--- config.mk ---
export PLATFORM = ihp-sg13g2
export DESIGN_NAME = loop_index_counter
export DESIGN_NICKNAME = d
export VERILOG_FILES = /design/src/rtl/loop_index_counter.sv
export SDC_FILE = /design/constraint.sdc
export NUM_CORES = 1
export LEC_CHECK = 0
export ABC_AREA = 1
export BUFFER_PORTS_ARGS = -buffer_cell sg13g2_buf_4
export CORE_MARGIN = 20
export CORE_UTILIZATION = 50
export CTS_CLUSTER_DIAMETER = 60
export DETAILED_ROUTE_END_ITERATION = 8
export PLACE_DENSITY = 0.81
export SYNTH_ARGS = -nofsm -noshare
export SYNTH_HDL_FRONTEND = slang
export SYNTH_SLANG_ARGS = --single-unit
--- constraint.sdc ---
create_clock -name clk_in -period 2.9 [get_ports clk_in]
set_input_delay 0.29 -clock clk_in [delete_from_list [all_inputs] [get_ports clk_in]]
set_output_delay 0.29 -clock clk_in [all_outputs]
set_load 0.005 [all_outputs]
--- src/rtl/loop_index_counter.sv ---
// Nested-loop index datapath: inner index j, outer index i, flat address addr = i*(J_MAX+1)+j.
// Latency: i/j/addr/done update one clk_in edge after the strobe; j_last/i_last are combinational.
// Backpressure: none; strobes are accepted every cycle, indices saturate at their terminal values.
// Optional feature: define LOOP_ERR_EN to build the sticky protocol-error flag (err tied to 0 otherwise).
module loop_index_counter #(
  parameter int IW    = 4,
  parameter int JW    = 3,
  parameter int I_MAX = 8,
  parameter int J_MAX = 6,
  parameter int AW    = 7
) (
  input  logic          clk_in,
  input  logic          reset,
  input  logic          load,
  input  logic          en,
  input  logic          reset_j,
  output logic [IW-1:0] i,
  output logic [JW-1:0] j,
  output logic [AW-1:0] addr,
  output logic          j_last,
  output logic          i_last,
  output logic          done,
  output logic          err
);

  // Terminal values and the row stride, sized to the registers they are compared with.
  localparam logic [IW-1:0] I_TERM = IW'(I_MAX);
  localparam logic [JW-1:0] J_TERM = JW'(J_MAX);
  localparam logic [AW-1:0] STRIDE = AW'(J_MAX + 1);

  // Registered state. base tracks i*(J_MAX+1) so the address never needs a multiplier.
  logic [IW-1:0] i_q,    i_d;
  logic [JW-1:0] j_q,    j_d;
  logic [AW-1:0] base_q, base_d;
  logic [AW-1:0] addr_q, addr_d;
  logic          done_q, done_d;

  // Decoded strobes, already masked by load so each is mutually exclusive.
  logic inner_clr;
  logic outer_adv;
  logic inner_inc;
  logic at_i_term;
  logic at_j_term;

  // Decode the FSM strobes in priority order: load, inner clear, outer advance, inner increment.
  always_comb begin
    inner_clr = 1'b0;
    outer_adv = 1'b0;
    inner_inc = 1'b0;
    if (!load) begin
      inner_clr = reset_j & en;
      outer_adv = reset_j & ~en;
      inner_inc = ~reset_j & en;
    end
    at_i_term = (i_q >= I_TERM);
    at_j_term = (j_q >= J_TERM);
  end

  // Next-state for indices, base and address; terminal values saturate instead of wrapping.
  always_comb begin
    i_d    = i_q;
    j_d    = j_q;
    base_d = base_q;
    addr_d = addr_q;
    if (load) begin
      i_d    = '0;
      j_d    = '0;
      base_d = '0;
      addr_d = '0;
    end else if (inner_clr) begin
      j_d    = '0;
      addr_d = base_q;
    end else if (outer_adv) begin
      j_d = '0;
      if (!at_i_term) begin
        i_d    = i_q + IW'(1);
        base_d = base_q + STRIDE;
        addr_d = base_q + STRIDE;
      end else begin
        addr_d = base_q;
      end
    end else if (inner_inc && !at_j_term) begin
      j_d    = j_q + JW'(1);
      addr_d = addr_q + AW'(1);
    end
  end

  // done is set when i lands on its terminal value and stays set until load or reset.
  always_comb begin
    done_d = done_q;
    if (load) begin
      done_d = 1'b0;
    end else if (i_d == I_TERM) begin
      done_d = 1'b1;
    end
  end

  // State registers; reset clears immediately, independent of the clock.
  always_ff @(posedge clk_in or negedge reset) begin
    if (!reset) begin
      i_q    <= '0;
      j_q    <= '0;
      base_q <= '0;
      addr_q <= '0;
      done_q <= 1'b0;
    end else begin
      i_q    <= i_d;
      j_q    <= j_d;
      base_q <= base_d;
      addr_q <= addr_d;
      done_q <= done_d;
    end
  end

`ifdef LOOP_ERR_EN
  logic err_q;
  logic err_d;

  // A request that would push an index past its terminal value is a protocol error.
  always_comb begin
    err_d = err_q;
    if ((inner_inc && at_j_term) || (outer_adv && at_i_term)) begin
      err_d = 1'b1;
    end
  end

  // Sticky error flag; only reset clears it, load deliberately leaves it alone.
  always_ff @(posedge clk_in or negedge reset) begin
    if (!reset) begin
      err_q <= 1'b0;
    end else begin
      err_q <= err_d;
    end
  end

  assign err = err_q;
`else
  assign err = 1'b0;
`endif

  assign i      = i_q;
  assign j      = j_q;
  assign addr   = addr_q;
  assign done   = done_q;
  assign j_last = (j_q == J_TERM);
  assign i_last = (i_q == I_TERM);

endmodule

==> reports/results.ini, run 1 <==
[cells_and_area]
drive_above_1_share_pct=15.2
most-common-layout-cells=inv_1, nand2_1, dfrbpq_1
fillers=231
multi_input_area_um2=991
nNetsFinal=202
layout_commonest_cell=inv_1
instances_no_fill=197
syn_to_final_growth_pct=15.4
diodes=0
post-route-cell-area_mm2=0.00264
seq_area_mm2=0.00108

[power]
total_power_w=0.000599
powerDensity_mw_per_mm2=227
peakVddDrop_v=0.00162
leakagePower_nw=120

[setup_path]
crit_required_ns=2.98
arrival_ns=1.31
cp-end-kind=register
critical_path_class=input port to register
critPathMaxFanout=7
reg2reg_to=addr[6]
startpoint=reset_j
regToRegSetupSlack_ns=1.75
start_kind=input port
crit-reg2reg-launch=i[3]
reg2reg_depth=9
crit_end=done

[routing]
wl_per_cell_um=21.4
vias=1182
routed_wl_um=4220
drtPass1Iterations=4
ant_nets=0
drtIter0Drc=46
drc=0
vias_per_cell=6.00

[global_route]
grt_pass1_vias=1193
grt_pass1_wl_um=7140
metal3_usage_pct=8.52
grt_util_metal4_pct=0.216
grt_max_degree=9
grt-busiest-layer=Metal2
grt_util_all_layers_pct=5.71
metal2_usage_pct=15.0
grt_overflow=0
antenna_found_initial=0

[placed_design]
globalplace.congestion=0.515
port_buffers=21
dp.cells=190
hpwlAfterDp_um=3460
place_area_mm2=0.00258
pre_cts_slack_ns=1.45

[die]
fp.coreArea_mm2=0.00432
die_w_um=108
dieArea_mm2=0.0116
io_pins=23
die_h_um=108
nWellTaps=0
rows=17
initial_core_util_pct=52.9

[flow_run]
drv_cap=0

[clock_tree]
post_cts_resized=0
post-cts-setup-buffer-count=0
cts_max_path_buffers=2
cts.reportedPaths.clkPinSlew_ns=0.07
cts_hold_buffers=0
clock-sinks=22
cts_root_buf=buf_2
clk_latency_ns=0.20
cts_tree=built
cts_buffers=5
htreeDepth=2

[sta]
max_freq_mhz=811
rsz0062_at_grt=no
worst_pin_slew_ns=0.378
setup_viol=0
period_needed_ns=1.23
max_slew_margin_pct=84.9
post-route-period-util_pct=42.5
fin_skew_ns=0.00315
timing.final.hold_violations=0
finalWorstSetupSlack_ns=1.67
slew_violations=0
fanout_violations=0
setup_tns_ns=0

[logic_synthesis]
seq_area_frac_synth_pct=47.1
syn-num-nets=172
yosysWarnings=1
ys_types=23
synth-seq-cells=22
synthesis.area_mm2=0.00229
post_synth_inst_count=167
syn_avg_cell_area_um2=13.7

[min_path]
hold_class=input port to async pin

[outcome]
status=finished clean

==> layout make-up <==
cell class                 instances  area share (%)
clock buffer                       5            1.72
tie                                1           0.275
inverter                          30            6.26
multi-input combinational        111            37.6
clock inverter                     2           0.413
timing repair buffer              26            12.9
sequential                        22            40.9
==> synth_stat cells <==
cell type,n,share of area (%)
inv_1,29,6.9
nand2_1,29,9.2
dfrbpq_1,22,47
o21ai_1,18,7.1
nand3_1,17,6.7
nor2_1,17,5.4
a21oi_1,9,3.6
xnor2_1,5,3.2
nand4_1,3,1.4
nor3_1,3,1.2
nand3b_1,2,1.1
nor3_2,2,1.4
a21o_1,1,0.56
and2_1,1,0.40
buf_1,1,0.32
buf_4,1,0.63
buf_8,1,1.0
inv_2,1,0.32
nand2_2,1,0.48
nor2b_1,1,0.40
nor4_1,1,0.48
tielo,1,0.32
xor2_1,1,0.63
==> sequential cells by signal (all words and copies together) (netlist names) <==
register and count:
base_q 7, done 1, addr 7, j 3, i 4
==> worst max-delay path, stage by stage <==
cell and delay, ns:
buf_4 0.07, inv_1 0.04, nor3_2 0.17, buf_1 0.20, nand3_1 0.16, nor2_1 0.10, xnor2_1 0.12, nand4_1 0.11
o21ai_1 0.05
==> stage by stage <==
stage / hold slack (ns) / utilization, %
2_1_floorplan: 0.277 / -
3_5_place_dp: 0.303 / 59.8
5_1_grt: 0.251 / 61.1
6_report: 0.273 / 61.1
3_3_place_gp: 0.288 / 59.8
4_1_cts: 0.267 / 61.1
==> logic make-up after synthesis <==
group                     count (synthesis)  synth area share, %
DFF                                      22                 47.1
other                                     1                0.317
xor gates and xnor gates                  6                 3.81
AOI/OAI and AO/OA                        28                 11.3
and+or+nand+nor                          77                 28.3
buffers and inverters                    33                 9.21
==> metal layers <==
layer	routed length (um)	vias up
Metal3	1810	26
Metal2	2230	548
Metal1	-	608
Metal5	0	-
Metal4	183	0
==> worst min path at each step <==
| stage | slack (ns) | startpoint | to |
|---|---|---|---|
| final | 0.27 | reset | j[0] |
| after global routing | 0.25 | reset | j[0] |
| after CTS | 0.27 | reset | j[0] |
| after detailed placement | 0.30 | done | done |
| after global placement | 0.29 | done | done |
| after floorplan | 0.28 | done | done |
==> power breakdown <==
part           internal [W]  total [W]  switching [W]
Clock             0.0000366   0.000104      0.0000677
Combinational     0.0000274  0.0000636      0.0000362
Sequential         0.000423   0.000431     0.00000720
Total              0.000487   0.000599       0.000111
Power figures use the tool's default switching activity.
==> inputs of run 2 (changes only) <==
==> constraint.sdc (replaced) <==
create_clock -name clk_in -period 1.3 [get_ports clk_in]
set_input_delay 0.13 -clock clk_in [delete_from_list [all_inputs] [get_ports clk_in]]
set_output_delay 0.13 -clock clk_in [all_outputs]
set_load 0.005 [all_outputs]
==> run 2 against run 1 <==
  * Register-to-register slack worse by 1.6 ns
  * Clock power up 120%
  * Core utilization up 0.13 points
  * Largest power group unchanged
  * Setup slack worse by 1.5 ns
  * Clock skew up 0.0020 ns
  * Sequential share of layout area down 0.084 points
  * Hold slack worse by 0.14 ns
  * Die area unchanged
  * Sequential power up 120%
  * Routed wire length up 0.78%
  * Via count up 2.2%
  * First-iteration DRC count up 120%
==> reports/results.ini, run 2 (synthesis results as in run 1) <==
[setup_path]
cp-end-kind=register
cp_top_family=simple AND/OR/NAND/NOR gates
crit_buf_inv=1
crit_chain=inv_1 > nand2_1 > nand3_1 > nor2b_1 > nand2_1 > nand2_1 > nand3_1 > nand2_1 > nand2_1 > nand2_1
cp_slowest_stage_delay_ns=0.19
crit_required_ns=1.39
arrival_ns=1.25
critPathMaxFanout=5
critical_path_class=register to register
slowest_stage=dfrbpq_1
start_kind=register
cpMostUsedCell=nand2_1

[clock_tree]
clk_latency_ns=0.20
clock-sinks=22
cts_root_buf=buf_2
cts.reportedPaths.clkPinSlew_ns=0.07
cts_buffers=5
htreeDepth=2
cts_tree=built
cts_max_path_buffers=2

[die]
dieArea_mm2=0.0116
initial_core_util_pct=52.9
rows=17
die_h_um=108
io_pins=23
fp.coreArea_mm2=0.00432
nWellTaps=0
die_w_um=108

[routing]
routed_wl_um=4250
ant_nets=0
vias=1208
drc=0
routed-wl-metal4_um=334
drtPass1Iterations=4
metal2_length_um=2190
wl_per_cell_um=21.6
top_layer=Metal4
vias_per_cell=6.13
wl_metal3_um=1730
drtIter0Drc=99

[cells_and_area]
drive_above_1_share_pct=16.2
syn_to_final_growth_pct=15.6
diodes=0
most-common-layout-cells=inv_1, nand2_1, dfrbpq_1
nNetsFinal=202
layout_commonest_cell=inv_1
post-route-cell-area_mm2=0.00264

[global_route]
antenna_found_initial=0
grt_pass1_vias=1120
grt_util_all_layers_pct=5.62
grt_overflow=0
grt_max_degree=9
grt_pass1_wl_um=6960

[sta]
finalWorstSetupSlack_ns=0.138
setup_tns_ns=0
period_needed_ns=1.16
timing.final.hold_violations=0
fanout_violations=0
max_slew_margin_pct=84.2
whs_ns=0.138
worst_pin_slew_ns=0.397
setup_viol=0
slew_violations=0
post-route-period-util_pct=89.4
rsz0062_at_grt=no
max_freq_mhz=861
fin_skew_ns=0.00514

[power]
powerDensity_mw_per_mm2=504
peakVddDrop_v=0.00546
leakagePower_nw=119

[placed_design]
port_buffers=21
hpwlAfterDp_um=3400
pre_cts_slack_ns=0.112
place_area_mm2=0.00258
globalplace.congestion=0.510

[outcome]
status=finished clean

[flow_run]
drv_cap=0

[min_path]
hold_class=input port to async pin

-- run 2: changes by cell type in the layout (fill, tap and decap cells not counted) --
cell / before / now
buf_2: 5 / 6
nor2_1: 17 / 16
buf_1: 5 / 4
nor2_2: 0 / 1
-- run 2: final timing paths --
kind                           start        end  slack (ns)  cells after the start
min reg2reg                     done       done        0.31                      2
max in group asynchronous      reset  base_q[1]        0.86                      2
min in group clk_in          reset_j       j[1]        0.17                      4
max                        base_q[1]    addr[6]        0.14                     10
max reg2reg                base_q[1]    addr[6]        0.14                     10
min                            reset  base_q[4]        0.14                      1
-- run 2: routing by layer --
metal	up-vias	global-route usage (%)
Metal1	617	-
Metal2	526	15.5
Metal3	65	7.97
Metal4	0	0
Metal5	-	0
-- run 2: layout make-up --
type	instances	area (um2)
fillers	230	1670
flip-flops and latches	22	1080
multi-input cells	111	994
repair buffers	26	343
inverters	30	165
clock buffers	5	45.4
clock inverters	2	10.9
tie cells	1	7.26
-- run 2: stage by stage --
step	util [%]	cells	total power, W
detailed placement	59.8	190	0.00112
global route	61.2	197	0.00139
global placement	59.8	190	0.00112
finish	61.2	197	0.00133
CTS	61.1	197	0.00134
floorplan	-	167	0.00106
-- run 2: where the power goes --
part / switching [W] / internal, W / total (W)
registers: 0.0000159 / 0.000945 / 0.000961
clock network: 0.000145 / 0.0000816 / 0.000227
logic: 0.0000828 / 0.0000616 / 0.000144
-- run 2: timing repair --
action,CTS,global route
setup buffers,0,0
setup endpoints to repair,0,2
gates resized for setup,0,1
hold buffers,0,0
==> inputs of run 3 (changes only) <==
--- a/config.mk
+++ b/config.mk
@@ -7,7 +7,6 @@
 export LEC_CHECK = 0
 export ABC_AREA = 1
 export BUFFER_PORTS_ARGS = -buffer_cell sg13g2_buf_4
-export CORE_MARGIN = 20
 export CORE_UTILIZATION = 50
 export CTS_CLUSTER_DIAMETER = 60
 export DETAILED_ROUTE_END_ITERATION = 8
==> run 3 against run 2 <==
  * Power down 0.19%
  * Global-route usage is 0.46 points higher
  * Clock-buffer cell count unchanged
  * Non-clock buffer count increased by 3
  * Sequential share of layout area is 0.31 points lower
  * Combinational power about the same
  * Die area is 9.1% lower
  * Final cell count increased by 1.5%
  * Hold slack got worse by 0.0040 ns
  * Core utilization rose by 0.46 points
  * Clock power barely moved
  * Setup slack lost 0.026 ns
==> reports/results.ini, run 3 (synthesis results as in run 1) <==
[cells_and_area]
most-common-layout-cells=inv_1, nand2_1, dfrbpq_1
nNetsFinal=205
diodes=0
layout_commonest_cell=inv_1
drive_above_1_share_pct=15.5
instances_no_fill=200
fillers=232
fin_util_pct=61.7
syn_to_final_growth_pct=16.5

[sta]
period_needed_ns=1.19
setup_tns_ns=0
fin_skew_ns=0.00671
fanout_violations=0
post-route-period-util_pct=91.4
max_freq_mhz=841
rsz0062_at_grt=no
whs_ns=0.134
finalWorstSetupSlack_ns=0.112
setup_viol=0
timing.final.hold_violations=0
slew_violations=0
max_slew_margin_pct=84.5
worst_pin_slew_ns=0.389

[setup_path]
crit_buf_inv=1
cp_top_family=simple AND/OR/NAND/NOR gates
arrival_ns=1.27
start_kind=register
critical_path_class=register to register
crit_required_ns=1.38
crit_chain=inv_1 > nand3_1 > nor2b_1 > nand2_1 > nand2_1 > nand3_1 > nand2_1 > nand2_1 > nand2_1
cp_slowest_stage_delay_ns=0.23
slowest_stage=dfrbpq_1
critPathMaxFanout=7
cp-end-kind=register
cpMostUsedCell=nand2_1

[global_route]
grt_pass1_wl_um=7090
grt_util_all_layers_pct=6.07
grt_max_degree=9
grt_overflow=0
grt_pass1_vias=1185
antenna_found_initial=0

[routing]
vias=1127
wl_metal3_um=1710
drtIter0Drc=48
drc=0
wl_per_cell_um=20.7
drtPass1Iterations=4
vias_per_cell=5.64
routed-wl-metal4_um=115
metal2_length_um=2320
ant_nets=0
routed_wl_um=4140

[outcome]
status=finished clean

[clock_tree]
htreeDepth=2
cts_max_path_buffers=2
cts_buffers=5
cts_root_buf=buf_2
cts.reportedPaths.clkPinSlew_ns=0.07
cts_hold_buffers=0
cts_tree=built
clk_latency_ns=0.20
clock-sinks=22

[die]
rows=17
nWellTaps=0
io_pins=23
die_h_um=103
fp.coreArea_mm2=0.00432
initial_core_util_pct=52.9
die_w_um=103
dieArea_mm2=0.0105

[min_path]
hold_class=input port to async pin

[power]
peakVddDrop_v=0.00786
powerDensity_mw_per_mm2=499
leakagePower_nw=117

[placed_design]
port_buffers=21
pre_cts_slack_ns=0.164
globalplace.congestion=0.479
dp.cells=191
hpwlAfterDp_um=3300

[flow_run]
drv_cap=0

==> run 3: cell types whose count changed in the layout (fill, tap and decap cells not counted) <==
cell and change:
buf_2 -1, buf_1 +4
==> run 3: final timing paths <==
check | startpoint | cells after the start | slack (ns) | to
worst max-delay path | i[3] | 9 | 0.11 | addr[6]
worst min-delay path | reset | 1 | 0.13 | base_q[4]
worst max register to register | i[3] | 9 | 0.11 | addr[6]
worst min register to register | done | 2 | 0.31 | done
max in group asynchronous | reset | 2 | 0.86 | addr[0]
min in group clk_in | reset_j | 4 | 0.18 | j[2]
==> run 3: area by class of cell <==
cell class	count	area, um2	share of cell area, %
Inverter	30	165	6.20
Timing Repair Buffer	29	363	13.6
Clock buffer	5	45.4	1.70
Tie cell	1	7.26	0.272
Sequential cell	22	1080	40.5
Clock inverter	2	10.9	0.409
Multi-Input combinational cell	111	994	37.3
==> run 3: metal layers <==
layer | share of wire [%] | vias to the layer above | track usage [%]
Metal2 | 56 | 494 | 16.8
Metal4 | 2.8 | 0 | 0.0928
Metal3 | 41 | 18 | 8.56
Metal1 | - | 615 | -
Metal5 | 0 | - | 0
==> run 3: stage by stage <==
stage | total power, W | instance area, um2
4_1_cts | 0.00134 | 2650
3_3_place_gp | 0.00112 | 2590
3_5_place_dp | 0.00112 | 2590
2_1_floorplan | 0.00106 | 2290
6_report | 0.00133 | 2660
5_1_grt | 0.00139 | 2660
==> run 3: timing repair <==
item | in CTS | in global routing
endpoints found under the setup margin | 0 | 2
gates resized for setup | 0 | 1
setup buffers | 0 | 2
==> run 3: where the power goes <==
group	total (W)	switching (W)	internal, W
Combinational	0.000144	0.0000815	0.0000625
Clock	0.000225	0.000143	0.0000815
Sequential	0.000961	0.0000157	0.000946
Total	0.00133	0.000240	0.00109
